File: src/rtl/fpt_core_scheduler.sv
// Round-robin scheduler that time-shares one psi_fpt_core between the PMOD stream (port 0)
// and the nRF swarm relay (port 1), with a veto-triggered no-issue hold-off window.
module fpt_core_scheduler #(
   parameter int unsigned CORE_LAT  = 4,
   parameter int unsigned VETO_HOLD = 1000,
   parameter int unsigned DW        = 16
) (
   input  logic          clk_100mhz,
   input  logic          rst,
   input  logic          s0_valid,
   output logic          s0_ready,
   input  logic [DW-1:0] s0_scrape,
   input  logic [DW-1:0] s0_motor,
   input  logic          s1_valid,
   output logic          s1_ready,
   input  logic [DW-1:0] s1_scrape,
   input  logic [DW-1:0] s1_motor,
   output logic          core_valid,
   output logic [DW-1:0] core_scrape,
   output logic [DW-1:0] core_motor,
   input  logic [DW-1:0] core_correction,
   input  logic          core_veto,
   output logic          resp_valid,
   input  logic          resp_ready,
   output logic          resp_id,
   output logic [DW-1:0] resp_correction,
   output logic          resp_veto,
   output logic          holdoff,
   output logic          busy,
   output logic [7:0]    veto_count
);

   localparam int unsigned LW = 4;
   localparam int unsigned HW = 16;
   localparam logic [LW-1:0] LAT_LOAD  = LW'(CORE_LAT - 1);
   localparam logic [HW-1:0] HOLD_LOAD = HW'(VETO_HOLD - 1);

   typedef enum logic [2:0] {StIdle, StIssue, StWait, StResp, StHold} state_t;

   state_t        state_q, state_d;
   logic          last_grant_q;
   logic [LW-1:0] lat_cnt_q;
   logic [HW-1:0] hold_cnt_q;
   logic          grant_vld;
   logic          grant_port;

   // Under contention the port that did not win last time goes first.
   always_comb begin
      grant_vld = s0_valid | s1_valid;
      if (s0_valid && s1_valid) begin
         grant_port = ~last_grant_q;
      end else begin
         grant_port = s1_valid;
      end
   end

   always_ff @(posedge clk_100mhz or posedge rst) begin
      if (rst) begin
         state_q <= StIdle;
      end else begin
         state_q <= state_d;
      end
   end

   always_comb begin
      state_d    = state_q;
      s0_ready   = 1'b0;
      s1_ready   = 1'b0;
      core_valid = 1'b0;
      resp_valid = 1'b0;
      case (state_q)
         StIdle: begin
            if (grant_vld) begin
               s0_ready = ~grant_port;
               s1_ready = grant_port;
               state_d  = StIssue;
            end
         end
         StIssue: begin
            core_valid = 1'b1;
            state_d    = StWait;
         end
         StWait: begin
            if (lat_cnt_q == '0) begin
               state_d = StResp;
            end
         end
         StResp: begin
            resp_valid = 1'b1;
            if (resp_ready) begin
               state_d = resp_veto ? StHold : StIdle;
            end
         end
         StHold: begin
            if (hold_cnt_q == '0) begin
               state_d = StIdle;
            end
         end
         default: state_d = StIdle;
      endcase
   end

   assign busy = (state_q != StIdle);

   always_ff @(posedge clk_100mhz or posedge rst) begin
      if (rst) begin
         last_grant_q    <= 1'b1;
         core_scrape     <= '0;
         core_motor      <= '0;
         resp_id         <= 1'b0;
         resp_correction <= '0;
         resp_veto       <= 1'b0;
         lat_cnt_q       <= '0;
         hold_cnt_q      <= '0;
         holdoff         <= 1'b0;
         veto_count      <= '0;
      end else begin
         holdoff <= (state_d == StHold);
         case (state_q)
            StIdle: begin
               if (grant_vld) begin
                  core_scrape  <= grant_port ? s1_scrape : s0_scrape;
                  core_motor   <= grant_port ? s1_motor : s0_motor;
                  resp_id      <= grant_port;
                  last_grant_q <= grant_port;
               end
            end
            StIssue: lat_cnt_q <= LAT_LOAD;
            StWait: begin
               // Core outputs are only meaningful CORE_LAT cycles after the strobe.
               if (lat_cnt_q == '0) begin
                  resp_correction <= core_correction;
                  resp_veto       <= core_veto;
                  if (core_veto && (veto_count != 8'hFF)) begin
                     veto_count <= veto_count + 8'd1;
                  end
               end else begin
                  lat_cnt_q <= lat_cnt_q - LW'(1);
               end
            end
            StResp: begin
               if (resp_ready && resp_veto) begin
                  hold_cnt_q <= HOLD_LOAD;
               end
            end
            StHold: begin
               if (hold_cnt_q != '0) begin
                  hold_cnt_q <= hold_cnt_q - HW'(1);
               end
            end
            default: ;
         endcase
      end
   end

endmodule

File: config.mk
export PLATFORM = asap7
export DESIGN_NAME = fpt_core_scheduler
export DESIGN_NICKNAME = d
export VERILOG_FILES = /design/src/rtl/fpt_core_scheduler.sv
export SDC_FILE = /design/constraint.sdc
export NUM_CORES = 1
export LEC_CHECK = 0
export ABC_CLOCK_PERIOD_IN_PS = 290
export BUFFER_PORTS_ARGS = -buffer_cell BUFx2_ASAP7_75t_R
export CAP_MARGIN = 20
export CORE_ASPECT_RATIO = 0.5
export CORE_UTILIZATION = 50
export CORNER = BC
export DETAILED_ROUTE_END_ITERATION = 12
export GPL_TIMING_DRIVEN = 1
export HOLD_SLACK_MARGIN = 10.0
export PLACE_DENSITY = 0.78
export SLEW_MARGIN = 20
export SYNTH_ARGS = -nofsm -noshare
export SYNTH_HDL_FRONTEND = slang
export SYNTH_SLANG_ARGS = --single-unit
File: constraint.sdc
# times in ps, capacitances in fF
create_clock -name clk_100mhz -period 290 [get_ports clk_100mhz]
set_clock_uncertainty 5 [all_clocks]
set_input_delay 29 -clock clk_100mhz [delete_from_list [all_inputs] [get_ports clk_100mhz]]
set_output_delay 29 -clock clk_100mhz [all_outputs]
set_load 2 [all_outputs]
==> results.cfg, run 1 <==
[synthesis]
syn_area_um2 = 64.6
synthArstFlopShare = 1.00
avgSynthCellArea_um2 = 0.138
yosys_warnings = 1
synth.distinct_cells = 34
synth.yosys.seq_area_share = 0.481
postSynth.topFlopCell = DFFASRHQNx1
ys_ff_latch = 82
syn_inst = 469

[global_route]
grt_pass1_vias = 5104
grt.overflow.total = 0
grt_use_total = 0.0963
grt_pass1_wl_um = 2280
grt_max_degree = 37

[sta]
max_slew_margin = 0.671
fmax_ghz = 3.72
min_period_over_period = 0.927
period_minus_slack_ps = 269
whs_ps = 11.9
slew_viol_final = 0
tightestPinTransition_ps = 105
hold_viol = 0
setup_violations = 0
tns_ps = 0
rsz0062_at_grt = false

[power_and_ir_drop]
switching_share = 0.392
clockPowerShare = 0.119
peakVddDrop_mv = 8.30
p_int_mw = 1.37
power_frac_comb = 0.483
power_frac_seq = 0.398
power_density_nw_per_um2 = 25400
p_switching_mw = 0.884
p_total_mw = 2.25
leakagePower_nw = 44.9

[clock_tree]
ctsResizeCount = 0
htreeDepth = 3
clkTransAtPathRegs_ps = 20
cts-root-buf = BUFx4
clk_path_buf_depth = 2
cts.sinks = 82
cts_inserted_buffers = 9
clk_latency_ps = 48
cts_tree = done
cts_setup_buffers = 0
cts_hold_buf = 106

[setup_path]
cp.arrival_ps = 235
cp_cell_sequence = AND3x1, OA21x2, AND2x2, BUFx2
worstPathRequired_ps = 256
r2r_cells = 6
critPathTopFamily = flip-flops
path_class = reg -> out
crit_fanout = 32
startpoint_type = flip-flop
timing.rr.start = state_q[1]
reg2reg_slack_ps = 50
crit_buf_inv = 1
crit_slowest_cell = DFFASRHQNx1
cp-end-kind = primary output
reg2reg_to = hold_cnt_q[1]
max_stage_delay_ps = 69

[layout]
fin_cells = 861
syn_to_final_growth_pct = 37.4
drive_gt1_frac = 0.448
fin_nets = 884
n_antenna_cell = 0
post-route-util = 0.706
fillers = 624

[floorplanning]
die_h_um = 10.0
io_pins = 150
num_rows = 29
core_area_um2 = 126
start_util = 0.514
dieArea_um2 = 181
die_x_um = 18.1

[placement]
placed_cells = 738
io_buffers = 149
place.gp.congestion = 0.557
dp_hpwl_um = 995

[route]
first_pass_iters = 4
viasPerCell = 6.23
vias = 5367
drt_iter0_drc = 132
ant_nets = 0
wirelength_um = 1430
wl_per_cell_um = 1.66
drc = 0

[min_path]
min_path_type = in -> async

[run]
drv_cap = 0

[outcome]
status = finished, final reports clean
[synthesized netlist by cell type, types with 2 or more instances]
library cell | instances | area [um2]
INVx1 | 110 | 4.81
DFFASRHQNx1 | 82 | 31.1
NAND2x1 | 59 | 5.16
AOI21x1 | 36 | 4.20
OA211x2 | 34 | 3.97
OA21x2 | 27 | 2.76
BUFx2 | 21 | 1.53
AO21x1 | 14 | 1.22
OR3x1 | 12 | 1.05
AND3x1 | 10 | 0.875
AND4x1 | 8 | 0.816
OAI21x1 | 8 | 0.933
AND2x2 | 7 | 0.612
AOI211x1 | 6 | 1.05
NOR2x1 | 6 | 0.525
XNOR2x2 | 4 | 0.642
BUFx6f | 3 | 0.437
OR5x1 | 3 | 0.350
AND5x1 | 2 | 0.233
AO221x1 | 2 | 0.292
OR4x1 | 2 | 0.204
[flip-flops by register name (all words and copies together) (netlist names)]
register         flops
hold_cnt_q          16
holdoff              1
last_grant_q         1
core_motor          16
state_q              2
veto_count           8
resp_veto            1
resp_correction     16
lat_cnt_q            4
core_scrape         16
resp_id              1
[power groups by stage]
| stage | Combinational, mW | Sequential, mW | Clock, mW |
|---|---|---|---|
| finish | 1.09 | 0.897 | 0.269 |
| global route | 1.14 | 0.910 | 0.284 |
| CTS | 1.09 | 0.896 | 0.272 |
| detailed placement | 1.01 | 0.909 | 0 |
| global placement | 1.00 | 0.904 | 0 |
| floorplan | 0.803 | 0.871 | 0 |
[routing by layer]
layer | part of all wire | global-route usage | up-vias | wire length (um)
M1 | - | - | 2092 | -
M2 | 0.33 | 0.202 | 2820 | 467
M3 | 0.50 | 0.201 | 340 | 717
M4 | 0.10 | 0.0262 | 113 | 143
M5 | 0.071 | 0.0417 | 2 | 101
M6 | 0 | 0 | 0 | 0
M7 | 0 | 0 | - | 0
[worst reg2reg max path: stages (launching register included)]
cell and delay [ps]:
DFFASRHQNx1 58, NAND2x1 19, OR2x2 39, AOI21x1 42, NOR2x2 25, INVx5 15, OA211x2 24
[stage by stage]
| step | instance area [um2] | worst slack [ps] |
|---|---|---|
| after floorplan | 68.1 | 40.8 |
| after global placement | 79.2 | 64.5 |
| after detailed placement | 79.2 | 60.9 |
| after CTS | 88.6 | 20.0 |
| after global routing | 88.7 | 11.3 |
| final | 88.7 | 21.1 |
[worst max path at each step]
stage               startpoint            end  slack [ps]  cells past startpoint
finish                 holdoff       s0_ready          21                      4
global route           holdoff       s0_ready          11                      4
CTS                    holdoff       s0_ready          20                      4
detailed placement  state_q[1]  hold_cnt_q[2]          61                      6
global placement    state_q[1]  hold_cnt_q[1]          64                      6
floorplan                  rst   last_grant_q          41                      1
[final cells by class]
class | instances | area, um2 | area share
flip-flops and latches | 82 | 31.1 | 0.350
multi-input cells | 250 | 26.5 | 0.299
repair buffers | 262 | 19.2 | 0.217
inverters | 111 | 4.93 | 0.0556
tie cells | 82 | 3.59 | 0.0404
well taps | 58 | 1.69 | 0.0191
clock buffers | 11 | 1.22 | 0.0138
clock inverters | 5 | 0.452 | 0.00510
[layout by cell type (no fill, tap or decap), types with 2 or more instances in the layout]
cell type    instances
BUFx2              257
INVx1              109
DFFASRHQNx1         82
TIEHIx1             82
NAND2x1             59
AOI21x1             36
OA211x2             34
OA21x2              27
AO21x1              13
OR3x1               12
AND3x1              10
BUFx4                9
AND4x1               8
OAI21x1              8
AND2x2               7
NOR2x1               6
AOI211x1             6
BUFx3                5
XNOR2x2              4
INVx4                4
OR5x1                3
INVx5                2
AND5x1               2
AO221x1              2
OR4x1                2
[kinds of logic (layout without fill, tap and decap cells)]
| logic type | count (synthesis) | in the layout | synth area share |
|---|---|---|---|
| AO/OA/AOI/OAI | 130 | 130 | 0.231 |
| XOR/XNOR | 4 | 4 | 0.00994 |
| buffers and inverters | 136 | 389 | 0.108 |
| flip-flops | 82 | 82 | 0.481 |
| other | 1 | 82 | 0.000678 |
| AND/OR/NAND/NOR | 116 | 116 | 0.169 |
No activity file was read; power rests on OpenSTA's default activity.
==> run 2, diff against run 1 <==
--- a/config.mk
+++ b/config.mk
@@ -8,13 +8,15 @@
 export ABC_CLOCK_PERIOD_IN_PS = 290
 export BUFFER_PORTS_ARGS = -buffer_cell BUFx2_ASAP7_75t_R
 export CAP_MARGIN = 20
+export CELL_PAD_IN_SITES_DETAIL_PLACEMENT = 1
+export CELL_PAD_IN_SITES_GLOBAL_PLACEMENT = 1
 export CORE_ASPECT_RATIO = 0.5
-export CORE_UTILIZATION = 50
+export CORE_UTILIZATION = 41
 export CORNER = BC
 export DETAILED_ROUTE_END_ITERATION = 12
 export GPL_TIMING_DRIVEN = 1
 export HOLD_SLACK_MARGIN = 10.0
-export PLACE_DENSITY = 0.78
+export PLACE_DENSITY_LB_ADDON = 0.1
 export SLEW_MARGIN = 20
 export SYNTH_ARGS = -nofsm -noshare
 export SYNTH_HDL_FRONTEND = slang
==> results.cfg, run 2 (synthesis results as in run 1) <==
[setup_path]
startpoint_type = flip-flop
worstPathRequired_ps = 256
r2r_cells = 6
crit_fanout = 32
cp-end-kind = primary output
cp.arrival_ps = 241
path_class = reg -> out

[power_and_ir_drop]
leakagePower_nw = 44.8
switching_share = 0.393
p_int_mw = 1.37
p_total_mw = 2.25
p_switching_mw = 0.886
clockPowerShare = 0.115
power_frac_seq = 0.398
peakVddDrop_mv = 5.60
power_density_nw_per_um2 = 25400
power_frac_comb = 0.487

[layout]
final_common_cell = BUFx2
final_cell_mix = BUFx2 (255), INVx1 (109), DFFASRHQNx1 (82), TIEHIx1 (82), NAND2x1 (59)
regArea_um2 = 31.1
n_antenna_cell = 0
fillers = 1210
syn_to_final_growth_pct = 37.4
postLayoutCellArea_um2 = 88.7
multi_input_area_um2 = 26.5
fin_nets = 883
drive_gt1_frac = 0.447

[global_route]
grt_use_total = 0.0924
grt_pass1_vias = 5465
grt.overflow.total = 0
grt_max_degree = 45
grt_pass1_wl_um = 2590

[clock_tree]
ctsResizeCount = 0
cts_inserted_buffers = 9
cts_setup_buffers = 0
clk_latency_ps = 48
cts_hold_buf = 104
cts_tree = done
clkTransAtPathRegs_ps = 18
clk_path_buf_depth = 2
htreeDepth = 3
cts.sinks = 82
cts-root-buf = BUFx4

[sta]
rsz0062_at_grt = false
period_minus_slack_ps = 275
fin_ws_ps = 14.9
setup_violations = 0
slew_viol_final = 0
tightestPinTransition_ps = 116
min_period_over_period = 0.949
hold_viol = 0
tns_ps = 0
fmax_ghz = 3.63
max_slew_margin = 0.637

[route]
wirelength_um = 1620
drt_iter0_drc = 108
wl_per_cell_um = 1.88
drc = 0
first_pass_iters = 4
vias = 5531
ant_nets = 0
viasPerCell = 6.39

[placement]
placed_cell_area_um2 = 79.5
dpl_worst_slack_ps = 56.3
io_buffers = 149
dp_hpwl_um = 1130
place.gp.congestion = 0.558

[floorplanning]
die_h_um = 10.9
die_x_um = 19.7
dieArea_um2 = 215
num_rows = 32
start_util = 0.422
io_pins = 150
core_area_um2 = 153

[run]
drv_cap = 0

[outcome]
status = finished, final reports clean

[min_path]
min_path_type = in -> reg
min_path_cells = 4
[run 2: cell count changes in the layout (fill, tap and decap cells not counted), sizes merged]
| cell | change |
|---|---|
| INV | -1 |
| BUF | -1 |
[run 2: area by class of cell]
class,count,area share
clock buffer,11,0.0138
clock inverter,4,0.00361
inverter,111,0.0555
multi-input combinational,250,0.298
sequential,82,0.350
tap,64,0.0210
tie,82,0.0404
timing repair buffer,261,0.217
[run 2: path summary, 6_finish.rpt]
path / from / endpoint / slack [ps]
worst min-delay path: core_correction[14] / resp_correction[14] / 13
worst min register to register: hold_cnt_q[15] / hold_cnt_q[15] / 33
max in group asynchronous: rst / hold_cnt_q[0] / 192
worst max register to register: state_q[1] / hold_cnt_q[1] / 51
min in group asynchronous: rst / core_motor[8] / 18
worst max-delay path: holdoff / s0_ready / 15
[run 2: stage by stage]
step	hold WS, ps	cells	util
2_1_floorplan	28.9	550	-
3_3_place_gp	32.8	745	0.520
3_5_place_dp	32.8	745	0.520
4_1_cts	10.6	864	0.579
5_1_grt	10.1	865	0.580
6_report	13.3	865	0.580
[run 2: per-layer routing]
metal  track usage  vias up  wire length [um]
M2           0.197     3030               581
M3           0.191      306               797
M4          0.0292      106               150
M7               0        -                 0
M6               0        0                 0
M5          0.0346        0                95
M1               -     2089                 -
[run 2: power by group through the flow]
stage	logic, mW	clock network, mW	registers, mW
finish	1.10	0.260	0.897
global route	1.15	0.276	0.913
CTS	1.10	0.264	0.898
detailed placement	1.03	0	0.910
global placement	1.02	0	0.907
floorplan	0.803	0	0.871
[run 2: critical path, stage by stage (launching register included)]
cell,delay (ps)
DFFASRHQNx1,68
AND3x1,31
OA21x2,45
AND2x2,26
BUFx2,16
==> run 3, diff against run 2 <==
--- a/config.mk
+++ b/config.mk
@@ -11,12 +11,13 @@
 export CELL_PAD_IN_SITES_DETAIL_PLACEMENT = 1
 export CELL_PAD_IN_SITES_GLOBAL_PLACEMENT = 1
 export CORE_ASPECT_RATIO = 0.5
+export CORE_MARGIN = 1
 export CORE_UTILIZATION = 41
 export CORNER = BC
 export DETAILED_ROUTE_END_ITERATION = 12
 export GPL_TIMING_DRIVEN = 1
 export HOLD_SLACK_MARGIN = 10.0
-export PLACE_DENSITY_LB_ADDON = 0.1
+export PLACE_DENSITY = 0.92
 export SLEW_MARGIN = 20
 export SYNTH_ARGS = -nofsm -noshare
 export SYNTH_HDL_FRONTEND = slang
==> results.cfg, run 3 (synthesis results as in run 1) <==
[sta]
whs_ps = 12.0
tns_ps = 0
tightestPinTransition_ps = 112
slew_viol_final = 0
period_minus_slack_ps = 276
max_slew_margin = 0.651
fin_ws_ps = 13.7
fmax_ghz = 3.62
min_period_over_period = 0.953
setup_violations = 0
hold_viol = 0
rsz0062_at_grt = false

[floorplanning]
start_util = 0.422
num_rows = 32
dieArea_um2 = 215
die_x_um = 19.7
io_pins = 150
die_h_um = 10.9
core_area_um2 = 153

[clock_tree]
clk_latency_ps = 48
cts_tree = done
ctsResizeCount = 0
htreeDepth = 3
clkTransAtPathRegs_ps = 20
cts_inserted_buffers = 9
cts-root-buf = BUFx4
clk_path_buf_depth = 2
cts.sinks = 82
cts_setup_buffers = 0

[setup_path]
cp-end-kind = primary output
worstPathRequired_ps = 256
path_class = reg -> out
cp.arrival_ps = 242
startpoint_type = flip-flop
crit_fanout = 32
timing.rr.start = holdoff
r2r_cells = 5
reg2reg_to = resp_correction[3]
reg2reg_slack_ps = 44

[min_path]
min_from = core_correction[10]
min_path_type = in -> reg
worstHoldEndpoint = resp_correction[10]
min_path_cells = 4

[route]
viasPerCell = 6.49
route.m4.wl_um = 141
wl_per_cell_um = 2.12
drc = 0
wl_m2_um = 579
ant_nets = 0
wl_m3_um = 970
first_pass_iters = 4
wirelength_um = 1840
vias = 5623
drt_iter0_drc = 126

[outcome]
status = finished, final reports clean

[layout]
n_antenna_cell = 0
fillers = 1183
postLayoutCellArea_um2 = 88.8
syn_to_final_growth_pct = 37.5
drive_gt1_frac = 0.448
fin_nets = 883
final_common_cell = BUFx2
final_cell_mix = BUFx2 (257), INVx1 (109), DFFASRHQNx1 (82), TIEHIx1 (82), NAND2x1 (59)
regArea_um2 = 31.1
multi_input_area_um2 = 26.5

[placement]
place.gp.congestion = 0.560
placed_cell_area_um2 = 79.5
io_buffers = 149
dpl_worst_slack_ps = 58.1
dp_hpwl_um = 1110

[global_route]
grt_max_degree = 38
grt.overflow.total = 0
grt_pass1_vias = 5699
grt_use_total = 0.105
grt_pass1_wl_um = 2880

[power_and_ir_drop]
power_density_nw_per_um2 = 25800
leakagePower_nw = 44.8
peakVddDrop_mv = 6.29

[run]
drv_cap = 0
[run 3: where the power goes]
part / leakage (nW) / internal (mW) / switching, mW
Sequential: 9.86 / 0.708 / 0.202
Combinational: 33.8 / 0.551 / 0.571
Clock: 1.15 / 0.106 / 0.152
Total: 44.8 / 1.36 / 0.925
[run 3: final cells by class]
| class | instances | share of cell area |
|---|---|---|
| tap | 64 | 0.0210 |
| clock inverter | 4 | 0.00361 |
| clock buffer | 12 | 0.0140 |
| tie | 82 | 0.0404 |
| inverter | 111 | 0.0555 |
| multi-input combinational | 250 | 0.298 |
| sequential | 82 | 0.350 |
| timing repair buffer | 261 | 0.217 |
[run 3: per-layer routing]
metal | vias up | global-route usage | part of all wire
M7 | - | 0 | 0
M6 | 0 | 0 | 0
M5 | 0 | 0.0523 | 0.080
M4 | 141 | 0.0239 | 0.077
M3 | 371 | 0.233 | 0.53
M2 | 3021 | 0.200 | 0.31
M1 | 2090 | - | -
[run 3: critical path, cell delays in order, from the launching register on]
cell	delay (ps)
DFFASRHQNx1	71
AND3x1	33
OA21x2	44
AND2x2	26
BUFx2	16
[run 3: worst max-delay path by stage]
stage	startpoint	slack [ps]	endpoint	cells after the start
3_3_place_gp	state_q[1]	64	hold_cnt_q[1]	6
3_5_place_dp	state_q[1]	58	hold_cnt_q[2]	6
2_1_floorplan	rst	41	last_grant_q	1
5_1_grt	holdoff	5	s0_ready	4
4_1_cts	holdoff	17	s0_ready	4
6_report	holdoff	14	s0_ready	4
[run 3: through the flow]
step	power, mW	instances	utilization
2_1_floorplan	1.67	550	-
3_3_place_gp	1.91	744	0.520
3_5_place_dp	1.93	744	0.520
4_1_cts	2.26	864	0.579
5_1_grt	2.36	866	0.580
6_report	2.29	866	0.580
[run 3: what timing repair did]
item / 4_1_cts / 5_1_grt
hold buffers: 104 / 2
endpoints found under the hold margin: 79 / 2
endpoints found under the setup margin: 0 / 0
